$ cat config.mk
export PLATFORM = asap7
export DESIGN_NAME = mul_ex_sequencer
export DESIGN_NICKNAME = d
export VERILOG_FILES = /design/src/rtl/alu_pkg.sv /design/src/rtl/mul_shift_add_core.sv /design/src/rtl/mul_ex_sequencer.sv
export SDC_FILE = /design/constraint.sdc
export NUM_CORES = 1
export LEC_CHECK = 0
export BUFFER_PORTS_ARGS = -buffer_cell BUFx2_ASAP7_75t_R
export CORE_MARGIN = 1.5
export CORE_UTILIZATION = 45
export CORNER = WC
export CTS_CLUSTER_DIAMETER = 5
export DETAILED_ROUTE_END_ITERATION = 12
export PLACE_DENSITY = 0.64
export SLEW_MARGIN = 20
export SYNTH_ARGS = -nofsm -noshare
export SYNTH_HDL_FRONTEND = slang
export SYNTH_HIERARCHICAL = 1
export SYNTH_MINIMUM_KEEP_SIZE = 0
export SYNTH_SLANG_ARGS = --single-unit
$ cat constraint.sdc
# times in ps, capacitances in fF
create_clock -name clk_i -period 560 [get_ports clk_i]
set_clock_uncertainty 15 [all_clocks]
set_input_delay 28 -clock clk_i [delete_from_list [all_inputs] [get_ports clk_i]]
set_output_delay 28 -clock clk_i [all_outputs]
set_load 0.5 [all_outputs]
$ cat src/rtl/alu_pkg.sv
// Shared ALU definitions: control codes, default datapath width and the
// state encoding of the multiply sequencer.
package alu_pkg;

    localparam int DEFAULT_DATA_W = 32;

    typedef enum logic [2:0] {
        ALU_ADD = 3'b000,
        ALU_SUB = 3'b001,
        ALU_AND = 3'b010,
        ALU_OR  = 3'b011,
        ALU_MUL = 3'b100
    } alu_ctrl_e;

    typedef enum logic [1:0] {
        ST_IDLE = 2'b00,
        ST_BUSY = 2'b01,
        ST_DONE = 2'b10
    } mul_state_e;

    // True when the decoded ALU control code selects the multiplier.
    function automatic logic is_mul(input logic [2:0] code);
        return code == ALU_MUL;
    endfunction

endpackage

$ cat src/rtl/mul_shift_add_core.sv
// Shift-add multiply datapath: accumulator, shifting multiplicand and
// multiplier. One partial product is added per step; the low DATA_W bits of
// the product build up in acc.
module mul_shift_add_core
    import alu_pkg::*;
#(
    parameter int DATA_W = DEFAULT_DATA_W
) (
    input  logic              clk,
    input  logic              rst_n,
    input  logic              load,
    input  logic              step,
    input  logic [DATA_W-1:0] multiplicand,
    input  logic [DATA_W-1:0] multiplier,
    output logic [DATA_W-1:0] acc,
    output logic              mplier_zero
);

    logic [DATA_W-1:0] mcand;
    logic [DATA_W-1:0] mplier;

    // Capture operands on load, otherwise run one shift-add iteration per step.
    always_ff @(posedge clk or negedge rst_n) begin
        // NOTE: the datapath registers are reset as well, so acc reads 0 (not X) after reset.
        if (!rst_n) begin
            acc    <= '0;
            mcand  <= '0;
            mplier <= '0;
        end else if (load) begin
            // NOTE: non-blocking assignments: every register below sees pre-edge values.
            acc    <= '0;
            mcand  <= multiplicand;
            mplier <= multiplier;
        end else if (step) begin
            if (mplier[0]) begin
                acc <= acc + mcand;
            end
            mcand  <= mcand << 1;
            mplier <= mplier >> 1;
        end
    end

    // Multiplier becomes zero after the current step: no partial products remain.
    assign mplier_zero = (mplier[DATA_W-1:1] == '0);

endmodule

$ cat src/rtl/mul_ex_sequencer.sv
// EX-stage multiply sequencer. Detects a live mul, freezes the front of the
// pipeline while the shift-add core iterates, then presents the product for
// exactly one cycle with the stall released so writeback picks it up.
module mul_ex_sequencer
    import alu_pkg::*;
#(
    parameter int DATA_W     = DEFAULT_DATA_W,
    parameter bit EARLY_EXIT = 1'b0
) (
    input  logic              clk_i,
    input  logic              rst_i,
    input  logic              valid_i,
    input  logic [2:0]        ALUCtrl_i,
    input  logic              flush_i,
    input  logic [DATA_W-1:0] data1_i,
    input  logic [DATA_W-1:0] data2_i,
    output logic              stall_o,
    output logic              busy_o,
    output logic [DATA_W-1:0] result_o,
    output logic              result_valid_o
);

    localparam int              CNT_W     = (DATA_W > 1) ? $clog2(DATA_W) : 1;
    localparam logic [CNT_W-1:0] LAST_ITER = CNT_W'(DATA_W - 1);

    mul_state_e        state;
    logic [CNT_W-1:0]  count;
    logic [DATA_W-1:0] result_q;
    logic [DATA_W-1:0] acc;
    logic              mplier_zero;
    logic              start;
    logic              load;
    logic              step;
    logic              last_iter;

    assign start     = valid_i && is_mul(ALUCtrl_i) && !flush_i;
    assign load      = (state == ST_IDLE) && start;
    assign step      = (state == ST_BUSY) && !flush_i;
    assign last_iter = (count == LAST_ITER) || (EARLY_EXIT && mplier_zero);

    mul_shift_add_core #(
        .DATA_W (DATA_W)
    ) u_core (
        .clk          (clk_i),
        .rst_n        (rst_i),
        .load         (load),
        .step         (step),
        .multiplicand (data1_i),
        .multiplier   (data2_i),
        .acc          (acc),
        .mplier_zero  (mplier_zero)
    );

    // Sequencer: idle -> busy iterations -> one-cycle done; keeps the last product.
    always_ff @(posedge clk_i or negedge rst_i) begin
        if (!rst_i) begin
            state    <= ST_IDLE;
            count    <= '0;
            result_q <= '0;
        end else begin
            unique case (state)
                ST_IDLE: begin
                    if (start) begin
                        state <= ST_BUSY;
                        count <= '0;
                    end
                end
                ST_BUSY: begin
                    if (flush_i) begin
                        state <= ST_IDLE;
                    end else begin
                        count <= count + CNT_W'(1);
                        if (last_iter) begin
                            state <= ST_DONE;
                        end
                    end
                end
                ST_DONE: begin
                    // Inputs are ignored here: the same mul is still on them.
                    if (!flush_i) begin
                        result_q <= acc;
                    end
                    state <= ST_IDLE;
                end
                default: state <= ST_IDLE;
            endcase
        end
    end

    // Pipeline handshake: stall while multiplying, pulse valid in the done cycle.
    always_comb begin
        // NOTE: defaults first so every path assigns every output and no latch is inferred.
        stall_o        = 1'b0;
        result_valid_o = 1'b0;
        if (rst_i) begin
            unique case (state)
                ST_IDLE: stall_o        = start;
                ST_BUSY: stall_o        = !flush_i;
                ST_DONE: result_valid_o = !flush_i;
                default: stall_o        = 1'b0;
            endcase
        end
    end

    assign busy_o   = (state != ST_IDLE);
    assign result_o = (state == ST_DONE) ? acc : result_q;

endmodule
==> summary by stage, run 1 <==
Outcome
The run finished, with violations left. The checks that failed: negative setup slack.

Floorplan
From bottom edge to top edge, the die measures 20.5 um. The floorplan step defined a die boundary enclosing 419 um2. The number of core rows is 64. For this design the top-level I/O count stands at approximately 110. The total area inside the core boundary comes to 301 um2. The effective utilization at floorplan is 0.455.

The horizontal extent of the die is 20.5 um.

Synthesis
The mean cell area of the mapped netlist is 0.131 um2. The count of warnings emitted by yosys is 33. The post-synthesis cell area is between 100 and 150 um2.

The cell count after synthesis came out at 1051.

Job
The tool flagged a number of max-cap violations equal to 0.

Setup path
The maximum fanout count along the critical path is 5. The launch instance of the worst register-to-register path is u_core/mcand[1]. The setup slack of the worst register-to-register path is -36 ps.

The critical path starts at u_core/mcand[1]. The end of the worst register-to-register path is u_core/acc[20]. Data on the critical path arrives at its endpoint at between 600 and 700 ps. STA classifies the critical path startpoint as a register. The critical path ends at u_core/acc[20]. The critical path is of the register to register type. STA puts the critical path data required time at about 640 ps. STA classifies the critical path endpoint as a register. The number of cells on the worst reg-to-reg path is 11.

Power and ir drop
Of the total power, the share spent switching nets is 0.373. Internal power comes to about 0.86 mW. Total power for the finished layout comes to around 1.4 mW. The worst-case IR drop observed on VDD is between 3 and 4 mV. For this design the static power due to leakage is between 1500 and 2000 nW. Of the total power, combinational logic draws 0.568. The sequential group share of total power is 0.266. The total power density per cell area is ~7500 nW/um2. The share of total power dissipated in the clock network is 0.165. The net switching component of the power is between 0.5 and 0.6 mW.

Route
Summed over all layers, the routed wires come to ~3.3 mm. The top layer used by detailed routing is M5. The wire length the detailed router placed on M2 is 1.39 mm. Dividing the detail-routed wire length by the instance count gives 1.87 um.

Detailed routing placed a total of around 300 um of wire on M4. The number of iterations in the first detailed-routing pass is 4. Dividing the detail-routed via count by the number of cells gives 6.65. The residual DRC count is 0. The routed design uses around 1.5 mm of M3 wire.

The remaining antenna violation count is 0. The DRC violation total after the first TritonRoute iteration is 446. Summing over every cut layer, the via total after detailed routing is 11700.

Timing
In the finished design, the share of the clock period the worst path needs comes to 1.06. The max-slew violation total from the final report is 0. The worst max-slew margin expressed relative to the limit is 0.302. For the pin with the worst max-slew slack, the measured transition is between 200 and 250 ps. The worst path in the final design needs a cycle of 596 ps, including I/O delays and setup. The total setup violations reported at the end of the flow is 18. Setup repair after global routing could not meet its margin everywhere. The achievable clock frequency is 1.68 GHz.

The worst setup margin is -36.0 ps. For the final routed database, the setup TNS stands at -352 ps. The count of final hold-check violations came to 0.

CTS
The number of clock sinks is 135. Clock-pin slew was measured on the worst setup and hold paths at 24 ps. CTS built an H-tree with a depth of 4. The total clock buffers created by CTS is 17.

The maximum buffer depth of the clock tree is 2. The clock root buffer master is BUFx4_ASAP7_75t_R. TritonCTS built the clock tree. The clock latency on the worst-skew pair is 126 ps.

Placement
The number of input and output port buffers inserted is roughly 110. The final weighted congestion in routability-driven placement is 0.566. The half-perimeter wire length of the detailed placement result is 2.21 mm. Once placement finished, the instance area stood at 156 um2.

Finish
Summing all non-filler instances in the final layout gives an area of approximately 180 um2. Counting the fill cells in the layout gives 1616. 0 antenna diodes ended up in the layout.

In the final layout, the share of cells above drive strength 1 is 0.502. The final net count is around 1700. Relative to the synthesized area, the layout overhead comes to 33.3%.

Worst hold path
The class of the worst hold path is primary input to register.

GRT
The all-layer global routing usage is 0.0964. The overall overflow remaining after global route is 0. The via count of the first global-routing pass is 10500.

The pin count of the biggest net entering global routing is a little over 70. The first global-routing pass estimated 5.24 mm of wire.
-- per-stage QoR --
step           cells  hold slack [ps]  setup WS [ps]   util
6_report        1760             8.88          -36.0  0.607
5_1_grt         1760             6.73          -52.6  0.607
4_1_cts         1758             3.09          -36.3  0.606
3_5_place_dp    1446             41.1          -50.3  0.519
3_3_place_gp    1446             41.1          -39.8  0.519
2_1_floorplan   1184            -15.2          -62.1      -
-- registers in the layout, indices dropped and copies added (netlist names) --
register       cells
count              5
result_q          32
state              2
u_core/acc        32
u_core/mcand      32
u_core/mplier     32
-- routing by layer --
| layer | vias up | track usage |
|---|---|---|
| M5 | 0 | 0.0207 |
| M4 | 57 | 0.0223 |
| M6 | 0 | 0 |
| M7 | - | 0 |
| M2 | 6478 | 0.242 |
| M1 | 4526 | - |
| M3 | 648 | 0.186 |
-- area by class of cell --
type	instances	area (um2)	area share
clock buffer	21	4.02	0.0220
clock inverter	11	1.28	0.00701
multi-input combinational	721	74.7	0.408
timing repair buffer	488	36.8	0.201
tap	128	3.73	0.0204
sequential	135	51.2	0.280
tie	135	5.90	0.0323
inverter	121	5.41	0.0295
-- worst min path at each step --
stage                      start      endpoint  slack [ps]  depth (start not counted)
finish              ALUCtrl_i[2]      count[0]           9                          5
global route        ALUCtrl_i[1]      count[0]           7                          6
CTS                 ALUCtrl_i[2]      count[0]           3                          5
detailed placement         rst_i      count[2]          41                          1
global placement           rst_i  result_q[27]          41                          1
floorplan                  rst_i      count[0]         -15                          0
-- power by group through the flow --
stage / Sequential [mW] / Combinational [mW] / Clock [mW]
after global placement: 0.368 / 0.687 / 0
after detailed placement: 0.369 / 0.691 / 0
final: 0.365 / 0.779 / 0.227
after global routing: 0.370 / 0.814 / 0.236
after CTS: 0.364 / 0.766 / 0.228
after floorplan: 0.361 / 0.570 / 0
-- what timing repair did --
| action | in CTS | in global routing |
|---|---|---|
| endpoints found under the hold margin | 134 | 0 |
| hold buffers | 266 | 0 |
| setup buffers | 14 | 3 |
| setup endpoints to repair | 19 | 49 |
| pin swaps | 31 | 25 |
-- layout by cell type, fill, tap and decap left out, types with 2 or more instances in the layout --
cell,count
XOR2x2_ASAP7_75t_R,25
INVx4_ASAP7_75t_R,3
XNOR2x2_ASAP7_75t_R,29
OA21x2_ASAP7_75t_R,65
INVx1_ASAP7_75t_R,117
OAI21x1_ASAP7_75t_R,25
OR4x1_ASAP7_75t_R,7
NOR3x1_ASAP7_75t_R,3
AND4x1_ASAP7_75t_R,7
AND3x1_ASAP7_75t_R,35
INVx3_ASAP7_75t_R,2
AOI21x1_ASAP7_75t_R,23
BUFx3_ASAP7_75t_R,23
MAJx2_ASAP7_75t_R,23
BUFx2_ASAP7_75t_R,454
BUFx8_ASAP7_75t_R,2
DFFASRHQNx1_ASAP7_75t_R,135
BUFx6f_ASAP7_75t_R,6
AO221x1_ASAP7_75t_R,6
AOI211x1_ASAP7_75t_R,4
AO21x1_ASAP7_75t_R,128
OA211x2_ASAP7_75t_R,73
NOR2x1_ASAP7_75t_R,48
OR3x1_ASAP7_75t_R,16
OR2x2_ASAP7_75t_R,24
BUFx5_ASAP7_75t_R,4
BUFx10_ASAP7_75t_R,18
AND2x2_ASAP7_75t_R,48
INVx2_ASAP7_75t_R,2
INVx5_ASAP7_75t_R,6
AO32x1_ASAP7_75t_R,3
AO22x1_ASAP7_75t_R,3
OR5x1_ASAP7_75t_R,2
NAND2x1_ASAP7_75t_R,112
TIEHIx1_ASAP7_75t_R,135
-- worst max-delay path, stage by stage (launching register included) --
cell	delay (ps)
DFFASRHQNx1_ASAP7_75t_R	101
BUFx3_ASAP7_75t_R	42
FAx1_ASAP7_75t_R	44
INVx1_ASAP7_75t_R	22
MAJx2_ASAP7_75t_R	45
OAI21x1_ASAP7_75t_R	26
AND4x1_ASAP7_75t_R	51
AO221x2_ASAP7_75t_R	56
AO21x1_ASAP7_75t_R	35
XNOR2x2_ASAP7_75t_R	56
OA211x2_ASAP7_75t_R	51
AOI21x1_ASAP7_75t_R	19
No activity file was read; power rests on OpenSTA's default activity.
==> run 2: changes to the inputs <==
--- a/config.mk
+++ b/config.mk
@@ -5,13 +5,14 @@
 export SDC_FILE = /design/constraint.sdc
 export NUM_CORES = 1
 export LEC_CHECK = 0
+export ABC_AREA = 1
 export BUFFER_PORTS_ARGS = -buffer_cell BUFx2_ASAP7_75t_R
 export CORE_MARGIN = 1.5
 export CORE_UTILIZATION = 45
 export CORNER = WC
 export CTS_CLUSTER_DIAMETER = 5
 export DETAILED_ROUTE_END_ITERATION = 12
-export PLACE_DENSITY = 0.64
+export PLACE_DENSITY = 0.61
 export SLEW_MARGIN = 20
 export SYNTH_ARGS = -nofsm -noshare
 export SYNTH_HDL_FRONTEND = slang
==> constraint.sdc (replaced) <==
# times in ps, capacitances in fF
create_clock -name clk_i -period 760 [get_ports clk_i]
set_clock_uncertainty 15 [all_clocks]
set_input_delay 38 -clock clk_i [delete_from_list [all_inputs] [get_ports clk_i]]
set_output_delay 38 -clock clk_i [all_outputs]
set_load 0.5 [all_outputs]
==> run 2 against run 1 <==
The flow now finishes without violations. Sequential power is 41% lower. Sequential share of layout area is 1.4 points higher. Largest power group unchanged. Clock-buffer cell count stayed put.
==> summary by stage, run 2 <==
Power and ir drop
The sequential group share of total power is 0.348. In this run the power spent charging and discharging nets is 0.233 mW. In this run the static leakage power is 1800 nW. Of the total power, the share spent switching nets is 0.380. The total power density per cell area is 3520 nW/um2. The internal power consumption is between 0.3 and 0.4 mW.

The worst-case IR drop observed on VDD is 1.44 mV. Of the total power, the clock network draws 0.274. Of the total power, combinational logic draws 0.378.

Finish
The share of cells above drive strength 1 is 0.346. Counting the fill cells in the layout gives about 1700. The count of inserted antenna diode cells is 0. The area growth from synthesis to layout is 22.6%. The non-filler instance count after layout is around 1600. The final net count is 1557. The most frequent standard cell in the layout excluding fill and tap cells is BUFx2_ASAP7_75t_R. The library cells used most frequently in the layout, excluding fill and tap cells, are BUFx2_ASAP7_75t_R (285), INVx1_ASAP7_75t_R (173), NOR2x1_ASAP7_75t_R (143), DFFASRHQNx1_ASAP7_75t_R (135), TIEHIx1_ASAP7_75t_R (135). The utilization after layout is 0.559.

Synthesis
Synthesis produced around 1100 cells. During synthesis, Yosys emitted a total of 33 warnings. The mean cell area of the mapped netlist is 0.131 um2. The cell area that synthesis handed to floorplanning was 142 um2.

CTS
At the later pin of the worst-skew pair, clock insertion delay measures 127 ps. The H-tree was split into 4 levels. The clock drives 135 sinks. TritonCTS built the clock tree. In this run the deepest clock path goes through 2 buffers. The total clock buffers created by CTS is 17. The clock root buffer master is BUFx4_ASAP7_75t_R. The clock-pin transition on the worst setup and hold timing paths is between 20 and 25 ps.

Setup path
Of all nets on the critical path, the largest fanout is 65. The data arrival at the endpoint of the critical path is 577 ps. STA classifies the critical path endpoint as a primary output. At the worst endpoint, the required time is 707 ps. The worst setup path is of the register to primary output kind. STA classifies the critical path startpoint as a register.

GRT
For this run, the total global-route usage over all layers was measured as 0.0855. The via count of the first global-routing pass is 10100. The first-pass GRT wire length is approximately 4.8 mm.

The pin count of the biggest net entering global routing is 66. After global routing the overflow that remains totals 0.

Timing
Setup repair after global routing left no endpoint under its margin. The post-route clock period utilization is 0.828. The max-slew violation total from the final report is 0. The final setup TNS is 0 ps. The count of final hold-check violations is 0. The achievable clock frequency is 1.59 GHz. The total setup violations reported at the end of the flow is 0. The worst pin sits at a relative slew slack of 0.253. The routed design could run at a clock period as short as 629 ps. The slew at the pin with the worst max-slew slack is 239 ps.

Floorplan
The floorplan has 65 rows. The core outline area is 312 um2. The initial utilization of the core area, before any placement, comes to 0.456. The top-level port count is 106. The die outline height is 20.8 um.

In this run the horizontal extent of the chip is 20.8 um. The die covers 432 um2.

Placement
The number of input and output port buffers inserted is 105. After legalization and detailed placement, the total HPWL measured 2.22 mm. Routability-driven placement finished with a final weighted congestion of 0.569. The placed instance count is 1422.

Route
Using the TritonRoute via totals, the vias-per-cell ratio works out to between 6 and 7. The total vias in the final route is ~10000. The average wire per cell in the routed design is between 1.5 and 2 um.

Once detail routing completed, the nets flagged for antenna violations numbered 0. The residual DRC count is 0. The first routing iteration left 236 violations. The number of iterations in the first detailed-routing pass is 4. The routed wire length is 3.00 mm.

Worst hold path
The worst hold path belongs to the class primary input to register.

Outcome
The run finished with clean final reports.

Job
The max-cap violation count is 0.
[run 2: metal layers]
| metal | track usage | wire [um] | up-vias |
|---|---|---|---|
| M3 | 0.185 | 1550 | 418 |
| M1 | - | - | 4170 |
| M6 | 0 | 0 | 0 |
| M4 | 0.0211 | 198 | 65 |
| M5 | 0.0210 | 76 | 0 |
| M7 | 0 | 0 | - |
| M2 | 0.187 | 1170 | 5775 |
[run 2: final timing paths]
kind	start	to	slack [ps]	cells after the start
setup / recovery	state[0]	stall_o	131	6
hold / removal	data2_i[16]	u_core/mplier[16]	6	5
setup reg to reg	state[0]	u_core/acc[20]	202	8
hold reg to reg	u_core/mplier[5]	u_core/mplier[4]	86	2
max in group asynchronous	rst_i	u_core/mcand[16]	642	6
min in group asynchronous	rst_i	u_core/acc[7]	11	5
[run 2: final cells by class]
| type | instances | area [um2] | area share |
|---|---|---|---|
| sequential | 135 | 51.2 | 0.293 |
| tie | 135 | 5.90 | 0.0339 |
| clock inverter | 11 | 1.25 | 0.00719 |
| multi-input combinational | 728 | 78.8 | 0.452 |
| inverter | 176 | 7.77 | 0.0446 |
| timing repair buffer | 292 | 21.6 | 0.124 |
| clock buffer | 21 | 4.16 | 0.0238 |
| tap | 130 | 3.79 | 0.0217 |
[run 2: worst max-delay path: stages, from the launching register on]
cell and delay [ps]:
DFFASRHQNx1_ASAP7_75t_R 132, NAND2x2_ASAP7_75t_R 32, NOR2x2_ASAP7_75t_R 22, AND2x2_ASAP7_75t_R 44, BUFx3_ASAP7_75t_R 113, OA21x2_ASAP7_75t_R 72, BUFx2_ASAP7_75t_R 28
[run 2: what timing repair did]
| item | 4_1_cts | 5_1_grt |
|---|---|---|
| hold buffers | 155 | 19 |
| hold endpoints to repair | 120 | 19 |
| setup buffers | 0 | 0 |
[run 2: metrics by stage]
step                setup WS [ps]  hold WS, ps  cell area [um2]  power, mW
floorplan                     240        -5.25              148      0.408
global placement              213         38.8              156      0.435
detailed placement            207         39.9              156      0.437
CTS                           119      0.00555              173      0.616
global route                 98.3       -0.600              174      0.638
finish                        131         5.84              174      0.614
[run 2: power by group through the flow]
stage / sequential [mW] / clock [mW] / combinational [mW]
3_3_place_gp: 0.216 / 0 / 0.219
2_1_floorplan: 0.209 / 0 / 0.199
5_1_grt: 0.217 / 0.176 / 0.245
6_report: 0.214 / 0.168 / 0.232
3_5_place_dp: 0.216 / 0 / 0.221
4_1_cts: 0.214 / 0.171 / 0.231
==> run 3: changes to the inputs <==
--- a/config.mk
+++ b/config.mk
@@ -12,7 +12,7 @@
 export CORNER = WC
 export CTS_CLUSTER_DIAMETER = 5
 export DETAILED_ROUTE_END_ITERATION = 12
-export PLACE_DENSITY = 0.61
+export PLACE_DENSITY = 0.64
 export SLEW_MARGIN = 20
 export SYNTH_ARGS = -nofsm -noshare
 export SYNTH_HDL_FRONTEND = slang
==> constraint.sdc (replaced) <==
# times in ps, capacitances in fF
create_clock -name clk_i -period 530 [get_ports clk_i]
set_clock_uncertainty 15 [all_clocks]
set_input_delay 26.5 -clock clk_i [delete_from_list [all_inputs] [get_ports clk_i]]
set_output_delay 26.5 -clock clk_i [all_outputs]
set_load 0.5 [all_outputs]
==> run 3 against run 2 <==
Register-to-register slack got worse by 170 ps. Setup slack worse by 110 ps. Sequential power is 41% higher.
==> summary by stage, run 3 (synthesized netlist as in run 2, its figures left out) <==
Setup path
Walking the worst path, the cells encountered are BUFx2, NAND2x2, NOR2x1, BUFx6f, AND2x2, BUFx2. STA classifies the critical path startpoint as a register. The critical path class is register to primary output.

The worst register-to-register path ends at u_core/acc[30]. The combined buffer and inverter count along the critical path is 3. The setup slack of the worst register-to-register path is roughly 28 ps. For the worst setup path, the data arrival time is between 400 and 500 ps.

On the critical path the largest part of the delay comes from buffers and inverters. The data required time at the worst endpoint is 489 ps. The type of destination of the critical path is a primary output. Counting buffers and inverters, the worst setup path is 6 cells deep. Following the worst setup path forward leads to its endpoint at result_valid_o.

The launch instance of the worst register-to-register path is u_core/acc[0]. The startpoint of the most critical setup path is state[0]. The maximum fanout count along the critical path is 27.

The most numerous cell on the critical path is BUFx2_ASAP7_75t_R. The depth of the worst register-to-register path is 10. The critical path's slowest cell is DFFASRHQNx1_ASAP7_75t_R.

For this run, the slowest stage of the critical path takes 93 ps.

Placement
The placed instance count is 1434. The number of input and output port buffers inserted is 105. The placed instances occupy a cell area of about 160 um2.

Routability-driven placement finished with a final weighted congestion of 0.591. The half-perimeter wire length of the detailed placement result is 2.23 mm.

Route
For this block, the initial DRC count from the detailed router was 289. The routed design uses 1.55 mm of M3 wire. For this run, the detailed router's first-pass iteration total came to 4.

The routed design has 3.05 mm of wire. After detailed routing, the wire length on M2 is 1.20 mm. After detailed routing, the average wire length per cell comes to 1.81 um. The top layer used by detailed routing is M5. The detailed-route vias per instance is approximately 6.4. The total vias in the final route is 10700. The remaining antenna violation count is 0. For this run, design rule violations remaining after detail routing come to 0.

The total length of routed M4 wires is 229 um.

Timing
The worst path in the final design needs a cycle of 505 ps, including I/O delays and setup. The achievable clock frequency is 1.98 GHz. Setup repair after global routing left no endpoint under its margin.

At the pin with the least slew margin, the transition time is roughly 190 ps. The max-slew violation total from the final report is 0. The total setup violations reported at the end of the flow is 0.

The worst pin sits at a relative slew slack of 0.403. The count of final hold-check violations is 0. Across all hold checks on the routed design, the worst slack comes to 4.89 ps.

Dividing the final minimum period by the clock period gives 0.953.

Finish
The number of antenna diodes in the final layout is 0. The non-filler instance count after layout is 1683. The final cell area excluding filler cells is around 180 um2. In the final design database the tool counted 1612 nets.

The utilization after layout is 0.577. In the final layout, the share of cells above drive strength 1 is 0.369. The fill cell total of the finished layout is 1676. The most frequent standard cell in the layout excluding fill and tap cells is BUFx2_ASAP7_75t_R. From synthesis to final layout, the design area changed by 26.5%. Leaving out fill and tap cells, the most frequent cells in the layout are BUFx2_ASAP7_75t_R (332), INVx1_ASAP7_75t_R (173), NOR2x1_ASAP7_75t_R (143), DFFASRHQNx1_ASAP7_75t_R (135), TIEHIx1_ASAP7_75t_R (135).

CTS
The clock root buffer master is BUFx4_ASAP7_75t_R. The clock latency on the worst-skew pair is approximately 130 ps. The number of clock sinks is 135. The maximum buffer depth of the clock tree is 2.

The clock tree synthesis step divided the H-tree into 4 levels. The number of clock buffers added by TritonCTS is 17. The clock-pin transition on the worst setup and hold timing paths is 24 ps.

The TritonCTS clock tree is built.

GRT
The pin count of the biggest net entering global routing is 56. The first global-routing pass estimated approximately 4.9 mm of wire. Across every metal layer, demand over resource in global routing totals 0.0873. For this run the aggregate overflow at the end of global routing stands at 0. The via count of the first global-routing pass is 10300.

Job
The max-cap violation count is 0.

Power and ir drop
The net switching component of the power is around 0.35 mW. The total power density per cell area is about 4900 nW/um2. Of the total power, combinational logic draws 0.387. The clock network power share is 0.270. The analysis attributes to cell leakage a power of between 1500 and 2000 nW.

The worst-case IR drop observed on VDD is between 2 and 2.5 mV. Of the total power, registers draw 0.343. The fraction of power spent switching nets is 0.396.

The internal power consumption is 0.531 mW.

Floorplan
The floorplan step defined a core boundary enclosing 312 um2. After floorplanning, the core was divided into 65 placement rows. The top-level port count is around 110. The floorplan step defined a die boundary enclosing 432 um2. Measured along the x axis, the die boundary spans 20.8 um. The effective utilization at floorplan is 0.456. From bottom edge to top edge, the die measures 20.8 um.

Outcome
The run finished with clean final reports.

Worst hold path
The class of the worst hold path is primary input to asynchronous set/reset pin.
run 3: worst register-to-register path: stages, from the launching register on:
cell	delay, ps
DFFASRHQNx1_ASAP7_75t_R	100
NOR2x1_ASAP7_75t_R	29
INVx1_ASAP7_75t_R	26
FAx1_ASAP7_75t_R	53
INVx1_ASAP7_75t_R	41
NOR2x1_ASAP7_75t_R	26
OAI21x1_ASAP7_75t_R	29
OAI21x1_ASAP7_75t_R	50
AOI21x1_ASAP7_75t_R	39
AND2x2_ASAP7_75t_R	41
OAI21x1_ASAP7_75t_R	17
run 3: final cells by class:
type	count	area, um2	share of cell area
tie cells	135	5.90	0.0328
inverters	176	7.81	0.0434
flip-flops and latches	135	51.2	0.284
clock inverters	14	2.64	0.0147
clock buffers	18	3.44	0.0191
repair buffers	347	26.4	0.147
multi-input cells	728	78.8	0.438
well taps	130	3.79	0.0211
run 3: worst min-delay path by stage:
| stage | to | slack [ps] | cells after the start |
|---|---|---|---|
| after floorplan | count[0] | -17 | 0 |
| after global placement | u_core/mcand[21] | 29 | 1 |
| after detailed placement | u_core/mcand[22] | 27 | 1 |
| after CTS | state[1] | 0.9 | 5 |
| after global routing | u_core/acc[23] | 3 | 5 |
| final | result_q[23] | 5 | 5 |
run 3: power by group through the flow:
stage / registers, mW / logic, mW / clock network, mW
floorplan: 0.300 / 0.284 / 0
global placement: 0.306 / 0.321 / 0
detailed placement: 0.306 / 0.323 / 0
CTS: 0.303 / 0.341 / 0.241
global route: 0.306 / 0.359 / 0.249
finish: 0.302 / 0.341 / 0.238
run 3: timing repair:
item,CTS,global route
hold endpoints to repair,178,1
setup endpoints to repair,29,30
setup buffers,1,6
hold buffers,209,1
pin swaps,1,1
run 3: stage by stage:
step           power, mW  setup slack [ps]  TNS (ps)
5_1_grt            0.914             0.540         0
4_1_cts            0.884            -0.595    -0.595
3_5_place_dp       0.629              27.5         0
3_3_place_gp       0.627              38.0         0
2_1_floorplan      0.584              9.57         0
6_report           0.882              24.9         0
run 3: routing by layer:
metal  vias up  global-route usage
M1        4280                   -
M7           -                   0
M5           0              0.0163
M4          60              0.0263
M3         478               0.185
M6           0                   0
M2        5899               0.196
